File: src/rtl/spike_event_fifo_pkg.sv
// Shared constants for the spike event queue and its neighbours
// (synaptic_processing_unit2 and the neuron units).
package spike_event_fifo_pkg;

  // Default width of the source-neuron tag.
  localparam int TAG_W_DEFAULT = 1;

  // Default queue depth; must be a power of two, at least 2.
  localparam int DEPTH_DEFAULT = 8;

  // Width of the optional dropped-spike counter.
  localparam int DROP_CNT_W = 16;

endpackage : spike_event_fifo_pkg

File: src/rtl/spike_event_fifo.sv
// Spike event FIFO: a circular buffer of firing-neuron tags between the
// neuron units and synaptic_processing_unit2. The head entry is shown on
// src_tag_out as soon as it is stored (first-word fall-through).
// A spike that arrives while the queue is full, with no dequeue in the same
// cycle, is dropped and sets the sticky overflow flag.
// Optional feature: define SPIKE_FIFO_DROP_CNT_EN to add a saturating
// 16-bit drop_cnt output that counts dropped spikes.
module spike_event_fifo
  import spike_event_fifo_pkg::*;
#(
  parameter int TAG_W = TAG_W_DEFAULT,
  parameter int DEPTH = DEPTH_DEFAULT
) (
  input  logic                       clk,
  input  logic                       asyn_reset,
  input  logic                       spike_valid,
  input  logic [TAG_W-1:0]           spike_tag,
  input  logic                       req_deq,
  input  logic                       clear_ovf,
  output logic                       fifo_empty,
  output logic                       fifo_full,
  output logic [TAG_W-1:0]           src_tag_out,
  output logic [$clog2(DEPTH):0]     count,
  output logic                       overflow
`ifdef SPIKE_FIFO_DROP_CNT_EN
  ,
  output logic [DROP_CNT_W-1:0]      drop_cnt
`endif
);

  localparam int PTR_W = $clog2(DEPTH);
  localparam int CNT_W = PTR_W + 1;

  logic [TAG_W-1:0] mem [DEPTH];

  logic [PTR_W-1:0] wr_ptr_q, wr_ptr_d;
  logic [PTR_W-1:0] rd_ptr_q, rd_ptr_d;
  logic [CNT_W-1:0] cnt_q, cnt_d;
  logic             ovf_q, ovf_d;

  logic is_empty;
  logic is_full;
  logic do_enq;
  logic do_deq;
  logic do_drop;

  // Decode the cycle's transfer and compute the next pointers, count and flag.
  // NOTE: every signal assigned here gets a default first, so no path can
  // leave it unassigned and infer a latch.
  always_comb begin
    is_empty = (cnt_q == '0);
    is_full  = (cnt_q == CNT_W'(DEPTH));
    do_deq   = req_deq & ~is_empty;
    // A full queue still accepts a spike when a dequeue frees a slot this cycle.
    do_enq   = spike_valid & (~is_full | do_deq);
    do_drop  = spike_valid & ~do_enq;

    wr_ptr_d = wr_ptr_q;
    rd_ptr_d = rd_ptr_q;
    cnt_d    = cnt_q;
    ovf_d    = ovf_q;

    // Pointers are PTR_W bits wide, so they wrap from DEPTH-1 to 0 for free.
    if (do_enq) wr_ptr_d = wr_ptr_q + PTR_W'(1);
    if (do_deq) rd_ptr_d = rd_ptr_q + PTR_W'(1);

    unique case ({do_enq, do_deq})
      2'b10:   cnt_d = cnt_q + CNT_W'(1);
      2'b01:   cnt_d = cnt_q - CNT_W'(1);
      default: cnt_d = cnt_q;
    endcase

    // Clear first, then let a drop in the same cycle set it again.
    if (clear_ovf) ovf_d = 1'b0;
    if (do_drop)   ovf_d = 1'b1;
  end

  // Control state register: pointers, occupancy and overflow flag.
  // NOTE: sequential state uses non-blocking assignments so every flop
  // samples values from before the edge, independent of block ordering.
  always_ff @(posedge clk or negedge asyn_reset) begin
    if (!asyn_reset) begin
      wr_ptr_q <= '0;
      rd_ptr_q <= '0;
      cnt_q    <= '0;
      ovf_q    <= 1'b0;
    end else begin
      wr_ptr_q <= wr_ptr_d;
      rd_ptr_q <= rd_ptr_d;
      cnt_q    <= cnt_d;
      ovf_q    <= ovf_d;
    end
  end

  // Tag storage write port.
  // NOTE: the array has no reset; an entry is only ever read after it has
  // been written, and reset clears the pointers that make entries visible.
  always_ff @(posedge clk) begin
    if (do_enq) mem[wr_ptr_q] <= spike_tag;
  end

  // Outputs follow the registered count; the head is forced to zero when empty.
  always_comb begin
    fifo_empty  = is_empty;
    fifo_full   = is_full;
    count       = cnt_q;
    overflow    = ovf_q;
    src_tag_out = is_empty ? '0 : mem[rd_ptr_q];
  end

`ifdef SPIKE_FIFO_DROP_CNT_EN
  logic [DROP_CNT_W-1:0] drop_cnt_q, drop_cnt_d;

  // Saturating count of dropped spikes; clear_ovf restarts it, a same-cycle drop still counts.
  always_comb begin
    drop_cnt_d = clear_ovf ? '0 : drop_cnt_q;
    if (do_drop && (drop_cnt_d != '1)) drop_cnt_d = drop_cnt_d + DROP_CNT_W'(1);
  end

  // Drop counter register.
  always_ff @(posedge clk or negedge asyn_reset) begin
    if (!asyn_reset) drop_cnt_q <= '0;
    else             drop_cnt_q <= drop_cnt_d;
  end

  assign drop_cnt = drop_cnt_q;
`endif

endmodule : spike_event_fifo

File: config.mk
export PLATFORM = ihp-sg13g2
export DESIGN_NAME = spike_event_fifo
export DESIGN_NICKNAME = d
export VERILOG_FILES = /design/src/rtl/spike_event_fifo_pkg.sv /design/src/rtl/spike_event_fifo.sv
export SDC_FILE = /design/constraint.sdc
export NUM_CORES = 1
export LEC_CHECK = 0
export BUFFER_PORTS_ARGS = -buffer_cell sg13g2_buf_1
export CORE_AREA = 18 18 81 84
export CTS_CLUSTER_SIZE = 4
export DETAILED_ROUTE_END_ITERATION = 16
export DIE_AREA = 0 0 99 102
export PLACE_DENSITY = 0.7
export RECOVER_POWER = 100
export SKIP_CTS_REPAIR_TIMING = 1
export SYNTH_ARGS = -nofsm -noshare
export SYNTH_HDL_FRONTEND = slang
export SYNTH_SLANG_ARGS = --single-unit
File: constraint.sdc
create_clock -name clk -period 2.05 [get_ports clk]
set_input_delay 0.3075 -clock clk [delete_from_list [all_inputs] [get_ports clk]]
set_output_delay 0.3075 -clock clk [all_outputs]
set_load 0.1 [all_outputs]
File: ihp-sg13g2_excerpts/config.mk
# From ihp-sg13g2/config.mk (excerpt)
# A value set with ?= is a default, which the design's own settings replace.
export DONT_USE_CELLS += \
sg13g2_lgcp_1 \
sg13g2_sighold \
sg13g2_slgcp_1 \
sg13g2_dfrbp_2
export IO_PLACER_V ?= Metal2
export IO_PLACER_H ?= Metal3
export MIN_ROUTING_LAYER    ?= Metal2
export MAX_ROUTING_LAYER    ?= Metal5
File: ihp-sg13g2_excerpts/tech.lef
# From ihp-sg13g2/lef/sg13g2_tech.lef (excerpt)
LAYER Metal2
  TYPE ROUTING ;
  DIRECTION VERTICAL ;
  PITCH 0.48 ;
  WIDTH 0.20 ;
END Metal2
LAYER Metal3
  TYPE ROUTING ;
  DIRECTION HORIZONTAL ;
  PITCH 0.42 ;
  WIDTH 0.20 ;
END Metal3
LAYER Metal4
  TYPE ROUTING ;
  DIRECTION VERTICAL ;
  PITCH 0.48 ;
  WIDTH 0.20 ;
END Metal4
LAYER Metal5
  TYPE ROUTING ;
  DIRECTION HORIZONTAL ;
  PITCH 0.42 ;
  WIDTH 0.20 ;
END Metal5
# From ihp-sg13g2/lef/sg13g2_stdcell.lef (excerpt)
SITE CoreSite
  CLASS CORE ;
  SIZE 0.48 BY 3.78 ;
END CoreSite
File: ihp-sg13g2_excerpts/setRC.tcl
# From ihp-sg13g2/setRC.tcl (excerpt)
# kohm/um and pF/um, for estimates until the routed wires are extracted.
set_layer_rc -layer Metal2 -resistance 2.53519E-03 -capacitance 1.69121E-04
set_layer_rc -layer Metal3 -resistance 1.54329E-03 -capacitance 1.82832E-04
set_layer_rc -layer Metal4 -resistance 6.31424E-04 -capacitance 1.66454E-04
set_layer_rc -layer Metal5 -resistance 6.84051E-04 -capacitance 8.57431E-05
set_wire_rc -signal -resistance 2.07259E-03 -capacitance 1.73072E-04
set_wire_rc -clock -resistance 2.48603E-03 -capacitance 1.44812E-04
File: ihp-sg13g2_excerpts/cells.lib
/* An excerpt, not the whole library; the values are those that the flow read. It holds, for a
   selection of cell families, the type with the most instances after synthesis (run 1). Some cells
   of the worst setup path after synthesis (run 1) are included. Some of that path's arcs have their
   delay table, with only the index points near the path's slews and loads. The other tables are
   samples, cut to their first index points. Everything else is left out. */
/* ihp-sg13g2/lib/sg13g2_stdcell_typ_1p20V_25C.lib */
library (sg13g2_stdcell_typ_1p20V_25C) {
  delay_model : table_lookup;
  capacitive_load_unit (1,pf);
  leakage_power_unit : "1pW";
  time_unit : "1ns";
  voltage_unit : "1V";
  nom_temperature : 25;
  nom_voltage : 1.2;
  operating_conditions (sg13g2_stdcell_typ_1p20V_25C) {
    process : 1;
    temperature : 25;
    voltage : 1.2;
  }
  power_lut_template (POWER_7x7ds1) {
    variable_1 : input_transition_time;
    variable_2 : total_output_net_capacitance;
  }
  lu_table_template (TIMING_DELAY_7x7ds1) {
    variable_1 : input_net_transition;
    variable_2 : total_output_net_capacitance;
  }
  power_lut_template (passive_POWER_7x1ds1) {
    variable_1 : input_transition_time;
  }
  cell (sg13g2_dfrbpq_1) {
    area : 48.9888;
    cell_leakage_power : 510.516;
    pin (Q) {
      direction : "output";
      function : "IQ";
      max_capacitance : 0.3;
      timing () {
        related_pin : "CLK";
        timing_sense : non_unate;
        timing_type : rising_edge;
        cell_rise (TIMING_DELAY_7x7ds1) {
          index_1 ("0.0186, 0.0966, 0.174");
          index_2 ("0.108, 0.18");
          values ( \
            "0.456284, 0.655461", \
            "0.494267, 0.693571", \
            "0.519756, 0.718981" \
          );
        }
      }
    }
    pin (CLK) {
      direction : "input";
      capacitance : 0.00276968;
      internal_power () {
        rise_power (passive_POWER_7x1ds1) {
          index_1 ("0.0186, 0.0966, 0.174");
          values ( \
            "0.0110468, 0.0106605, 0.0106869" \
          );
        }
      }
    }
    pin (D) {
      direction : "input";
      capacitance : 0.00141962;
    }
    pin (RESET_B) {
      direction : "input";
      capacitance : 0.00508666;
    }
    ff (IQ,IQN) {
      clear : "RESET_B'";
      clocked_on : "CLK";
      next_state : "D";
    }
  }
  cell (sg13g2_mux2_1) {
    area : 18.144;
    cell_leakage_power : 246.339;
    pin (X) {
      direction : "output";
      function : "(!S*A0)+(S*A1)";
      max_capacitance : 0.3;
      internal_power () {
        related_pin : "S";
        rise_power (POWER_7x7ds1) {
          index_1 ("0.0186, 0.0966");
          index_2 ("0.001, 0.0234, 0.039");
          values ( \
            "0.00907677, 0.00945737, 0.00948487", \
            "0.00898543, 0.00934673, 0.00940513" \
          );
        }
      }
    }
    pin (A0) {
      direction : "input";
      capacitance : 0.00278055;
    }
    pin (A1) {
      direction : "input";
      capacitance : 0.00288461;
    }
    pin (S) {
      direction : "input";
      capacitance : 0.00505031;
    }
  }
  cell (sg13g2_nand3_1) {
    area : 9.072;
    cell_leakage_power : 87.1848;
    pin (Y) {
      direction : "output";
      function : "!(A*B*C)";
      max_capacitance : 0.3;
    }
    pin (A) {
      direction : "input";
      capacitance : 0.00287977;
    }
    pin (B) {
      direction : "input";
      capacitance : 0.00300949;
    }
    pin (C) {
      direction : "input";
      capacitance : 0.00297917;
    }
  }
  cell (sg13g2_nor4_1) {
    area : 10.8864;
    pin (Y) {
      direction : "output";
      function : "!(A+B+C+D)";
      max_capacitance : 0.3;
      timing () {
        related_pin : "A";
        timing_sense : negative_unate;
        timing_type : combinational;
        cell_rise (TIMING_DELAY_7x7ds1) {
          index_1 ("0.0966, 0.174, 0.3294");
          index_2 ("0.0648, 0.108");
          values ( \
            "0.895954, 1.40331", \
            "0.915749, 1.42368", \
            "0.950795, 1.46273" \
          );
        }
      }
    }
    pin (A) {
      direction : "input";
      capacitance : 0.00298675;
    }
    pin (B) {
      direction : "input";
      capacitance : 0.003003;
    }
    pin (C) {
      direction : "input";
      capacitance : 0.00297233;
    }
    pin (D) {
      direction : "input";
      capacitance : 0.00283259;
    }
  }
  cell (sg13g2_nor4_2) {
    area : 21.7728;
    pin (Y) {
      direction : "output";
      function : "!(A+B+C+D)";
      max_capacitance : 0.6;
      timing () {
        related_pin : "A";
        timing_sense : negative_unate;
        timing_type : combinational;
        cell_fall (TIMING_DELAY_7x7ds1) {
          index_1 ("0.3294, 0.6408, 1.263");
          index_2 ("0.078, 0.1296, 0.216");
          values ( \
            "0.280856, 0.355988, 0.464765", \
            "0.384723, 0.481755, 0.616349", \
            "0.533679, 0.667275, 0.848355" \
          );
        }
      }
    }
    pin (A) {
      direction : "input";
      capacitance : 0.00575888;
    }
    pin (B) {
      direction : "input";
      capacitance : 0.00571716;
    }
    pin (C) {
      direction : "input";
      capacitance : 0.00567206;
    }
    pin (D) {
      direction : "input";
      capacitance : 0.00553397;
    }
  }
  cell (sg13g2_xnor2_1) {
    area : 14.5152;
    cell_leakage_power : 194.767;
    pin (Y) {
      direction : "output";
      function : "!(A^B)";
      max_capacitance : 0.3;
    }
    pin (A) {
      direction : "input";
      capacitance : 0.00562179;
    }
    pin (B) {
      direction : "input";
      capacitance : 0.00508831;
    }
  }
}
== Use of the excerpt's cells after synthesis (run 1) ==
{| class="wikitable"
|+ Cells by type
! cell !! count !! total area (um^2)
|-
| dfrbpq_1 || 19 || 930.8
|-
| mux2_1 || 9 || 163.3
|-
| nand3_1 || 9 || 81.6
|-
| xnor2_1 || 7 || 101.6
|-
| nor4_1 || 2 || 21.8
|-
| nor4_2 || 1 || 21.8
|-
| types not in the excerpt (24) || 52 || 600.5
|-
| total || 99 || 1921.3
|}

== Slew, load and delay along the worst setup path after synthesis (run 1) ==
Ideal clock, no wire load.

* Kind: reg-to-output
* Launch clock arrival: 0.0000 ns

{| class="wikitable"
|+ Arc by arc
! cell !! pins !! transitions !! input transition (ns) !! output load (pF) !! arc delay (ns) !! output arrival (ns)
|-
| dfrbpq_1 || CLK -> Q || rise -> rise || 0.0000 || 0.1234 || 0.4898 || 0.4898
|-
| nor4_2 || A -> Y || rise -> fall || 0.5042 || 0.1116 || 0.3961 || 0.8860
|-
| nor4_1 || A -> Y || fall -> rise || 0.2885 || 0.1000 || 1.3578 || 2.2438
|}

* Data arrival time: 2.2438 ns
* Data required time: 1.7425 ns
* Path slack: -0.5013 ns

==> metrics.md, run 1 <==
| Metric | Value |
|---|---|
| Status | `completed` |
| # clock sinks | `19` |
| FF+latch count, synth | `19` |
| Vias | `758` |
| Largest family of logic cells by synthesized area | `simple AND/OR/NAND/NOR gates` |
| Xor-xnor portion of the synthesized cell area | `0.05288` |
| DP Worst Slack | `0.7252 ns` |
| Post-DR wirelength/cell | `22.53 um` |
| CTS tree | `done` |
| Post-synth top cells | `dfrbpq_1 (19), mux2_1 (9), nand3_1 (9)` |
| Crit path from | `rd_ptr_q[1]` |
| Max-fanout violation count | `0` |
| H-tree levels | `2` |
| Post-synthesis simple-gate area fraction | `0.2248` |
| Clock transition at path regs | `0.07 ns` |
| Final period util | `0.7791` |
| Worst slew pin tran | `0.4202 ns` |
| Compound-Gate Fraction of Synth Area | `0.05188` |
| Synth Cell Area | `a little under 2000 um2` |
| Metal4 wire len | `approximately 30 um` |
| Remaining DRCs | `0` |
| Critical path endpoint category | `output port` |
| Initial DRC count | `between 50 and 60` |
| P per Cell Area | `just under 800 nW/um2` |
| Metal3 WL | `1.225 mm` |
| Synth top area share | `0.4844` |
| DP Wirelength | `~2.2 mm` |
| Post-route setup TNS | `0 ns` |
| Fill cells | `238` |
| Via-to-Cell Ratio | `5.922` |
| Initial Utilization | `0.4792` |
| Setup Viol. Count Final | `0` |
| Main synth FF type | `dfrbpq_1` |
| MaxCap Viol Count | `0` |
| CP Launch Type | `flip-flop` |
| Top cell type by total area after synthesis | `dfrbpq_1` |
| Share of layout cells above drive strength 1 | `0.06250` |
| # Taps | `0` |
| CP Data Arrival Time | `between 1 and 1.5 ns` |
| R2r startpoint | `count[2]` |
| CTS max path bufs | `2` |
| Worst hold start | `wr_ptr_q[1]` |
| Multiplexer share of the synthesized area | `0.1152` |
| GRT Total Usage | `0.04610` |
| Row Count | `17` |
| PnR worst setup slack | `0.4529 ns` |
| Crit-path max FO | `5` |
| Later-pin clock latency in the skew report | `0.19 ns` |
| Type of the worst setup path | `reg2out` |
| Largest net degree at the start of global routing | `9` |
| Gate Count Post-Synth | `a little under 100` |
| TritonRoute pass-1 iters | `4` |
| Routed Antenna Nets | `0` |
| Die ar. | `10100 um2` |
| Mean area per synthesized cell | `slightly below 20 um2` |
| Remaining Overflow, GRT | `0` |
| Io pins | `14` |
| NumNets Final | `between 100 and 150` |
| Area Overhead vs Synth | `6.138%` |
| Total leakage power | `129.7 nW` |
| WL final | `approximately 2.9 mm` |
| Ys Warns | `1` |
| Max Slew Vio Count | `0` |
| Seq/Total Area, Yosys | `0.4844` |
| ANT cells | `0` |
| First-pass GRT wire length | `4.924 mm` |
| Peak VDD IR | `approximately 0.0067 V` |
| Final Util | `0.5086` |
| CTS root buffer | `buf_2` |
| Clock Skew | `approximately 0.012 ns` |
| CTS Buf Count | `5` |
| Chip height | `a little over 100 um` |
| Synth area leaders | `dfrbpq_1 (48%), mux2_1 (8.5%), xnor2_1 (5.3%), nand3_1 (4.2%), and3_1 (2.6%)` |
| RSZ-0062 raised after global routing | `no` |
| Final Hold Viols | `0` |
| Wl on Metal2 | `between 1.5 and 2 mm` |
| Vias in the first global route | `806` |
| Data required time of the worst path | `between 1.5 and 2 ns` |
| RePlAce Congestion | `between 0.4 and 0.5` |
| DIE WIDTH | `99 um` |
| Port Buf Inserts | `13` |
| Unique masters post-synth | `30` |
| Slew Limit Headroom | `0.8324` |
| HP Class | `reg2reg` |
| Initial antenna violation count | `0` |
| Fmax | `approximately 630 MHz` |
| Fin crit period | `about 1.6 ns` |
| Core Box Area | `approximately 4000 um2` |
| Most frequent cell after synthesis | `dfrbpq_1` |
cells in the final DEF (no fill, tap or decap), drive strengths merged, types with 2 or more instances in the layout:
| cell type | netlist | routed |
|---|---|---|
| nand2 | 3 | 3 |
| nand3 | 9 | 9 |
| mux2 | 10 | 10 |
| inv | 4 | 5 |
| and3 | 4 | 4 |
| nor2b | 5 | 5 |
| nor4 | 3 | 3 |
| nor2 | 7 | 7 |
| o21ai | 3 | 3 |
| tiehi | 1 | 8 |
| a22oi | 3 | 3 |
| dfrbpq | 19 | 19 |
| a21oi | 3 | 3 |
| xnor2 | 7 | 7 |
| nor3 | 4 | 4 |
| buf | 4 | 25 |
| nand2b | 2 | 2 |
| nand4 | 2 | 2 |
| and2 | 2 | 2 |
worst paths after layout:
kind | to | slack [ns] | depth (start not counted)
setup / recovery | src_tag_out | 0.45 | 4
hold / removal | wr_ptr_q[1] | 0.31 | 1
setup reg to reg | mem[6] | 0.86 | 5
hold reg to reg | wr_ptr_q[1] | 0.31 | 1
max in group asynchronous | count[2] | 1.39 | 2
min in group asynchronous | rd_ptr_q[1] | 0.36 | 1
per-stage QoR:
| step | hold WS, ns | cells | power [W] | instance area [um2] |
|---|---|---|---|---|
| 5_1_grt | 0.2861 | 128 | 0.001659 | 2039 |
| 3_5_place_dp | 0.2845 | 120 | 0.001471 | 2014 |
| 6_report | 0.3061 | 128 | 0.001573 | 2039 |
| 2_1_floorplan | 0.2690 | 106 | 0.001411 | 1990 |
| 4_1_cts | 0.3010 | 128 | 0.001612 | 2079 |
| 3_3_place_gp | 0.2847 | 120 | 0.001451 | 2014 |
layer usage:
| layer | vias to the layer above | GRT usage | share of wire |
|---|---|---|---|
| Metal3 | 7 | 0.07135 | 0.42 |
| Metal4 | 0 | 0 | 0.010 |
| Metal2 | 339 | 0.1175 | 0.56 |
| Metal1 | 412 | - | - |
| Metal5 | - | 0 | 0 |
kinds of logic (layout without fill, tap and decap cells):
| group | count (synthesis) | after routing |
|---|---|---|
| AOI/OAI and AO/OA | 10 | 10 |
| xor gates and xnor gates | 7 | 7 |
| buffers and inverters | 8 | 30 |
| DFF | 19 | 19 |
| muxes | 11 | 11 |
| other | 1 | 8 |
| and+or+nand+nor | 43 | 43 |
report_power, final:
part,internal [W],switching (W),total (W)
clock network,0.0000608,0.0000797,0.000141
registers,0.000734,0.000102,0.000835
logic,0.000214,0.000383,0.000597
total,0.00101,0.000564,0.00157
critical path: stages, from the launching register on:
cell and delay [ns]:
dfrbpq_1 0.23, mux4_1 0.22, nor2_1 0.04, nor4_1 0.21
buf_1 0.39
cell type report:
| class | count | area, um2 | share of cell area |
|---|---|---|---|
| clock inverters | 1 | 5.443 | 0.002669 |
| tie cells | 8 | 58.06 | 0.02847 |
| multi-input cells | 71 | 832.8 | 0.4084 |
| flip-flops and latches | 19 | 930.8 | 0.4564 |
| repair buffers | 18 | 130.6 | 0.06406 |
| clock buffers | 7 | 59.88 | 0.02936 |
| inverters | 4 | 21.77 | 0.01068 |
state kept, by name, indices dropped and copies added (netlist names):
signal    cells
count         4
rd_ptr_q      3
overflow      1
wr_ptr_q      3
mem           8
No activity file was read; power rests on OpenSTA's default activity.
==> inputs of run 2 (changes only) <==
- ABC_AREA: unset -> 1
- PLACE_DENSITY: 0.7 -> 0.66
- clock period: 2.05 -> 1.5 ns (I/O delays scaled with it)
==> metrics.md, run 2 <==
| Metric | Value |
|---|---|
| Status | `completed (unchanged)` |
| # Taps | `0 (unchanged)` |
| Area Overhead vs Synth | `10.38% (was 6.138%)` |
| Final Hold Viols | `0 (unchanged)` |
| Share of layout cells above drive strength 1 | `0.08451 (was 0.06250)` |
| Core Box Area | `4010 um2 (unchanged)` |
| Synth area leaders | `dfrbpq_1 (52%), xnor2_1 (6.5%), nand2_1 (6.1%), o21ai_1 (5.6%), a21oi_1 (4.6%) (was dfrbpq_1 (48%), mux2_1 (8.5%), xnor2_1 (5.3%), nand3_1 (4.2%), and3_1 (2.6%))` |
| Remaining Overflow, GRT | `0 (unchanged)` |
| Total leakage power | `135.3 nW (was 129.7 nW)` |
| Main synth FF type | `dfrbpq_1 (unchanged)` |
| HP Class | `in2reg (was reg2reg)` |
| FF+latch count, synth | `19 (unchanged)` |
| Post-synth top cells | `dfrbpq_1 (19), inv_1 (15), nand2_1 (15) (was dfrbpq_1 (19), mux2_1 (9), nand3_1 (9))` |
| MaxCap Viol Count | `0 (unchanged)` |
| Most common cell after layout, fill and taps aside | `dfrbpq_1 (was buf_1)` |
| H-tree levels | `2 (unchanged)` |
| Ys Warns | `1 (unchanged)` |
| Peak VDD IR | `0.02019 V (was 0.006662 V)` |
| Row Count | `17 (unchanged)` |
| NumNets Final | `149 (was 133)` |
| Gate Count Post-Synth | `116 (was 99)` |
| CP Launch Type | `flip-flop (unchanged)` |
| DP Worst Slack | `0.3174 ns (was 0.7252 ns)` |
| First-pass GRT wire length | `4.788 mm (was 4.924 mm)` |
| Internal power | `0.001334 W (was 0.001009 W)` |
| Post-route setup TNS | `0 ns (unchanged)` |
| TritonRoute pass-1 iters | `4 (unchanged)` |
| GRT Total Usage | `0.04370 (was 0.04610)` |
| CTS max path bufs | `2 (unchanged)` |
| Initial DRC count | `35 (was 51)` |
| Biggest register | `mem (unchanged)` |
| Routed Antenna Nets | `0 (unchanged)` |
| Synth Cell Area | `1784 um2 (was 1921 um2)` |
| CP Data Arrival Time | `1.07 ns (was 1.29 ns)` |
| Vias | `779 (was 758)` |
| Port Buf Inserts | `13 (unchanged)` |
| WL final | `2.676 mm (was 2.884 mm)` |
| Seq pwr share | `0.528 (was 0.531)` |
| Max Slew Vio Count | `0 (unchanged)` |
| Unique masters post-synth | `22 (was 30)` |
| Vias in the first global route | `847 (was 806)` |
| Worst slew pin tran | `0.4229 ns (was 0.4202 ns)` |
| CTS root buffer | `buf_2 (unchanged)` |
| Clock Skew | `0.01012 ns (was 0.01171 ns)` |
| Slew Limit Headroom | `0.8313 (was 0.8324)` |
| Sw Share | `0.3962 (was 0.3587)` |
| Initial antenna violation count | `0 (unchanged)` |
| Data required time of the worst path | `1.27 ns (was 1.74 ns)` |
| Mean area per synthesized cell | `15.38 um2 (was 19.41 um2)` |
| P per Cell Area | `1122 nW/um2 (was 771.5 nW/um2)` |
| CTS Buf Count | `5 (unchanged)` |
| Crit-path max FO | `6 (was 5)` |
| Max FFs per register | `8 (unchanged)` |
| RePlAce Congestion | `0.4355 (was 0.4509)` |
| Clock share of power | `0.081 (was 0.089)` |
| # clock sinks | `19 (unchanged)` |
| Largest net degree at the start of global routing | `9 (unchanged)` |
| ANT cells | `0 (unchanged)` |
| DP Wirelength | `2.090 mm (was 2.235 mm)` |
| Remaining DRCs | `0 (unchanged)` |
| Via-to-Cell Ratio | `5.486 (was 5.922)` |
| Setup Viol. Count Final | `0 (unchanged)` |
| Max-fanout violation count | `0 (unchanged)` |
| Final Util | `0.4910 (was 0.5086)` |
| Fin crit period | `1.298 ns` |
| Setup slack, reg-to-reg | `0.22 ns (was 0.86 ns)` |
| Io pins | `14 (unchanged)` |
| Synth top area share | `0.5219 (was 0.4844)` |
| Initial Utilization | `0.4448 (was 0.4792)` |
| DIE WIDTH | `99 um (unchanged)` |
| Most frequent cell after synthesis | `dfrbpq_1 (unchanged)` |
| Chip height | `102 um (unchanged)` |
| Top cell type by total area after synthesis | `dfrbpq_1 (unchanged)` |
| Die ar. | `10100 um2 (unchanged)` |
| Crit path from | `count[2] (was rd_ptr_q[1])` |
| Worst hold start | `clear_ovf (was wr_ptr_q[1])` |
| Fmax | `770.1 MHz` |
| Final period util | `0.8657` |
| Seq/Total Area, Yosys | `0.5219 (was 0.4844)` |
| Critical path endpoint category | `output port (unchanged)` |
| Most frequent cells in the layout | `dfrbpq_1 (19), inv_1 (17), nand2_1 (17), buf_1 (13), o21ai_1 (11) (was buf_1 (20), dfrbpq_1 (19), mux2_1 (9), nand3_1 (9), tiehi (8))` |
| Clock transition at path regs | `0.07 ns (about the same)` |
| RSZ-0062 raised after global routing | `no (unchanged)` |
| R2r startpoint | `count[2] (unchanged)` |
| Gate power share | `0.391 (was 0.380)` |
| Type of the worst setup path | `reg2out (unchanged)` |
| PnR worst setup slack | `0.2015 ns (was 0.4529 ns)` |
| CTS tree | `done (unchanged)` |
| Later-pin clock latency in the skew report | `0.19 ns (about the same)` |
| Post-DR wirelength/cell | `18.85 um (was 22.53 um)` |
| Net switching power figure | `0.0008751 W (was 0.0005644 W)` |
## run 2: critical path, stage by stage, from the launching register on
cell      delay, ns
dfrbpq_1       0.25
nor2_1         0.11
nand2_1        0.13
inv_1          0.05
buf_1          0.34
## run 2: per-layer routing
metal   up-vias  wire length, um  GRT usage
Metal1      429                -          -
Metal2      342             1510     0.1124
Metal3        8             1143    0.06689
Metal4        0               23          0
Metal5        -                0          0
## run 2: final timing paths
kind | end | cells past startpoint
hold reg to reg | overflow | 2
setup reg to reg | count[3] | 9
hold / removal | overflow | 3
min in group asynchronous | rd_ptr_q[2] | 1
setup / recovery | fifo_empty | 4
max in group asynchronous | count[3] | 2
## run 2: power by group through the flow
stage	combinational (W)	clock, W	sequential (W)
4_1_cts	0.000879	0.000186	0.00118
3_3_place_gp	0.000870	0	0.00119
3_5_place_dp	0.000874	0	0.00119
6_report	0.000863	0.000179	0.00117
5_1_grt	0.000946	0.000208	0.00120
2_1_floorplan	0.000573	0	0.00132
## run 2: cell type report
class	instances	area, um2
fillers	239	2041
flip-flops and latches	19	930.8
multi-input cells	78	731.2
repair buffers	14	103.4
inverters	17	94.35
tie cells	8	58.06
clock buffers	5	45.36
clock inverters	1	5.443
## run 2: through the flow
| stage | cells | hold slack (ns) | cell area [um2] | power [W] |
|---|---|---|---|---|
| finish | 142 | 0.2209 | 1969 | 0.002209 |
| CTS | 142 | 0.2090 | 1992 | 0.002245 |
| floorplan | 123 | 0.2660 | 1845 | 0.001898 |
| global placement | 136 | 0.2777 | 1941 | 0.002058 |
| detailed placement | 136 | 0.2807 | 1941 | 0.002066 |
| global route | 142 | 0.2129 | 1969 | 0.002350 |
## run 2: cells by family after synthesis
family / share of synthesized area
AOI/OAI and AO/OA: 0.1078
DFF: 0.5219
other: 0.004069
buffers and inverters: 0.05799
and+or+nand+nor: 0.2350
xor gates and xnor gates: 0.07325
==> inputs of run 3 (changes only) <==
- clock period: 1.5 -> 1.23 ns (I/O delays scaled with it)
==> metrics.md, run 3 (same netlist as run 2, synthesis figures left out) <==
| Metric | Value |
|---|---|
| Status | `completed (unchanged)` |
| Clock transition at path regs | `0.06 ns (was 0.07 ns)` |
| DP Wirelength | `2.102 mm (was 2.090 mm)` |
| Reg2Reg Depth | `8 (was 9)` |
| CTS Buf Count | `5 (unchanged)` |
| Post-route setup TNS | `0 ns (unchanged)` |
| Data required time of the worst path | `1.05 ns (was 1.27 ns)` |
| Initial DRC count | `33 (was 35)` |
| # Taps | `0 (unchanged)` |
| DIE WIDTH | `99 um (unchanged)` |
| Core Box Area | `4010 um2 (unchanged)` |
| Peak VDD IR | `0.006871 V (was 0.02019 V)` |
| Clock Skew | `0.01041 ns (was 0.01012 ns)` |
| H-tree levels | `2 (unchanged)` |
| TritonRoute pass-1 iters | `4 (unchanged)` |
| Fmax | `between 800 and 900 MHz` |
| Final hold slack | `0.1721 ns (was 0.2209 ns)` |
| Largest net degree at the start of global routing | `9 (unchanged)` |
| Total Power | `0.002841 W (was 0.002209 W)` |
| Setup Viol. Count Final | `0 (unchanged)` |
| Finished Cell Area | `2056 um2 (was 1969 um2)` |
| Final Hold Viols | `0 (unchanged)` |
| Total leakage power | `127.7 nW (was 135.3 nW)` |
| Biggest register | `mem (unchanged)` |
| Remaining DRCs | `0 (unchanged)` |
| NumNets Final | `153 (was 149)` |
| CTS root buffer | `buf_2 (unchanged)` |
| Share of layout cells above drive strength 1 | `0.1486 (was 0.08451)` |
| First-pass GRT wire length | `4.485 mm (was 4.788 mm)` |
| Vias | `787 (was 779)` |
| Max Slew Vio Count | `0 (unchanged)` |
| Hold depth | `3 (unchanged)` |
| DP Area | `1967 um2 (was 1941 um2)` |
| Initial Utilization | `0.4448 (unchanged)` |
| Port Buf Inserts | `13 (unchanged)` |
| Crit-path max FO | `4 (was 6)` |
| CP Data Arrival Time | `0.97 ns (was 1.07 ns)` |
| Row Count | `17 (unchanged)` |
| ANT cells | `0 (unchanged)` |
| Io pins | `14 (unchanged)` |
| Slew Limit Headroom | `0.8319 (was 0.8313)` |
| Critical path endpoint category | `output port (unchanged)` |
| Max FFs per register | `8 (unchanged)` |
| Remaining Overflow, GRT | `0 (unchanged)` |
| Fin crit period | `1.157 ns` |
| Later-pin clock latency in the skew report | `0.19 ns (about the same)` |
| GRT Total Usage | `0.04224 (was 0.04370)` |
| RePlAce Congestion | `0.4355 (unchanged)` |
| WL final | `2.724 mm (was 2.676 mm)` |
| Initial antenna violation count | `0 (unchanged)` |
| Post-DR wirelength/cell | `18.41 um (was 18.85 um)` |
| Vias in the first global route | `790 (was 847)` |
| Type of the worst setup path | `reg2out (unchanged)` |
| Max-fanout violation count | `0 (unchanged)` |
| MaxCap Viol Count | `0 (unchanged)` |
| CTS tree | `done (unchanged)` |
| CTS max path bufs | `2 (unchanged)` |
| Final Util | `0.5127 (was 0.4910)` |
| Worst slew pin tran | `0.4214 ns (was 0.4229 ns)` |
| Area Overhead vs Synth | `15.26% (was 10.38%)` |
| CP Launch Type | `flip-flop (unchanged)` |
| Most frequent cells in the layout | `nand2_1 (17), buf_1 (17), inv_1 (16), dfrbpq_1 (14), o21ai_1 (11) (was dfrbpq_1 (19), inv_1 (17), nand2_1 (17), buf_1 (13), o21ai_1 (11))` |
| P per Cell Area | `1382 nW/um2 (was 1122 nW/um2)` |
| Via-to-Cell Ratio | `5.318 (was 5.486)` |
| Die ar. | `10100 um2 (unchanged)` |
| Chip height | `102 um (unchanged)` |
| HP Class | `in2reg (unchanged)` |
| Final period util | `0.9404` |
| Routed Antenna Nets | `0 (unchanged)` |
| # clock sinks | `19 (unchanged)` |
## run 3: changes by cell type in the layout (fill, tap and decap cells not counted)
cell	change
dfrbpq_1	-5
dfrbpq_2	+5
buf_1	+4
buf_2	+1
buf_8	+1
inv_1	-1
inv_2	+1
nor2_1	-1
nor2_2	+1
nor4_1	-1
nor4_2	+1
## run 3: area by class of cell
cell class / instances / area (um2)
fillers: 249 / 1954
flip-flops and latches: 19 / 939.9
multi-input cells: 78 / 745.7
repair buffers: 18 / 150.6
inverters: 17 / 96.16
clock buffers: 7 / 59.88
tie cells: 8 / 58.06
clock inverters: 1 / 5.443
## run 3: worst max-delay path, stage by stage, from the launching register on
cell	delay, ns
dfrbpq_2	0.21
buf_1	0.09
nand2_1	0.06
inv_1	0.06
nand2_1	0.05
nand3_1	0.05
and3_1	0.15
buf_8	0.12
## run 3: worst paths after layout
check	start	endpoint	slack (ns)
min in group asynchronous	asyn_reset	rd_ptr_q[1]	0.27
max	rd_ptr_q[1]	src_tag_out	0.07
max reg2reg	count[2]	count[2]	0.12
min reg2reg	mem[7]	mem[7]	0.30
min	spike_tag	mem[1]	0.17
max in group asynchronous	asyn_reset	rd_ptr_q[0]	0.72
## run 3: routing by layer
| metal | global-route usage | vias to the layer above | routed length, um |
|---|---|---|---|
| Metal5 | 0 | - | 0 |
| Metal4 | 0 | 0 | 98 |
| Metal1 | - | 439 | - |
| Metal2 | 0.1133 | 330 | 1504 |
| Metal3 | 0.06094 | 18 | 1120 |
## run 3: where the power goes
group,internal [W],switching (W)
Sequential,0.00126,0.000193
Clock,0.000101,0.000135
Combinational,0.000381,0.000773
## run 3: stage by stage
stage | instances | setup slack [ns]
2_1_floorplan | 123 | -0.04490
6_report | 148 | 0.07327
4_1_cts | 145 | 0.008570
3_3_place_gp | 137 | 0.1701
5_1_grt | 148 | -0.03362
3_5_place_dp | 137 | 0.1414
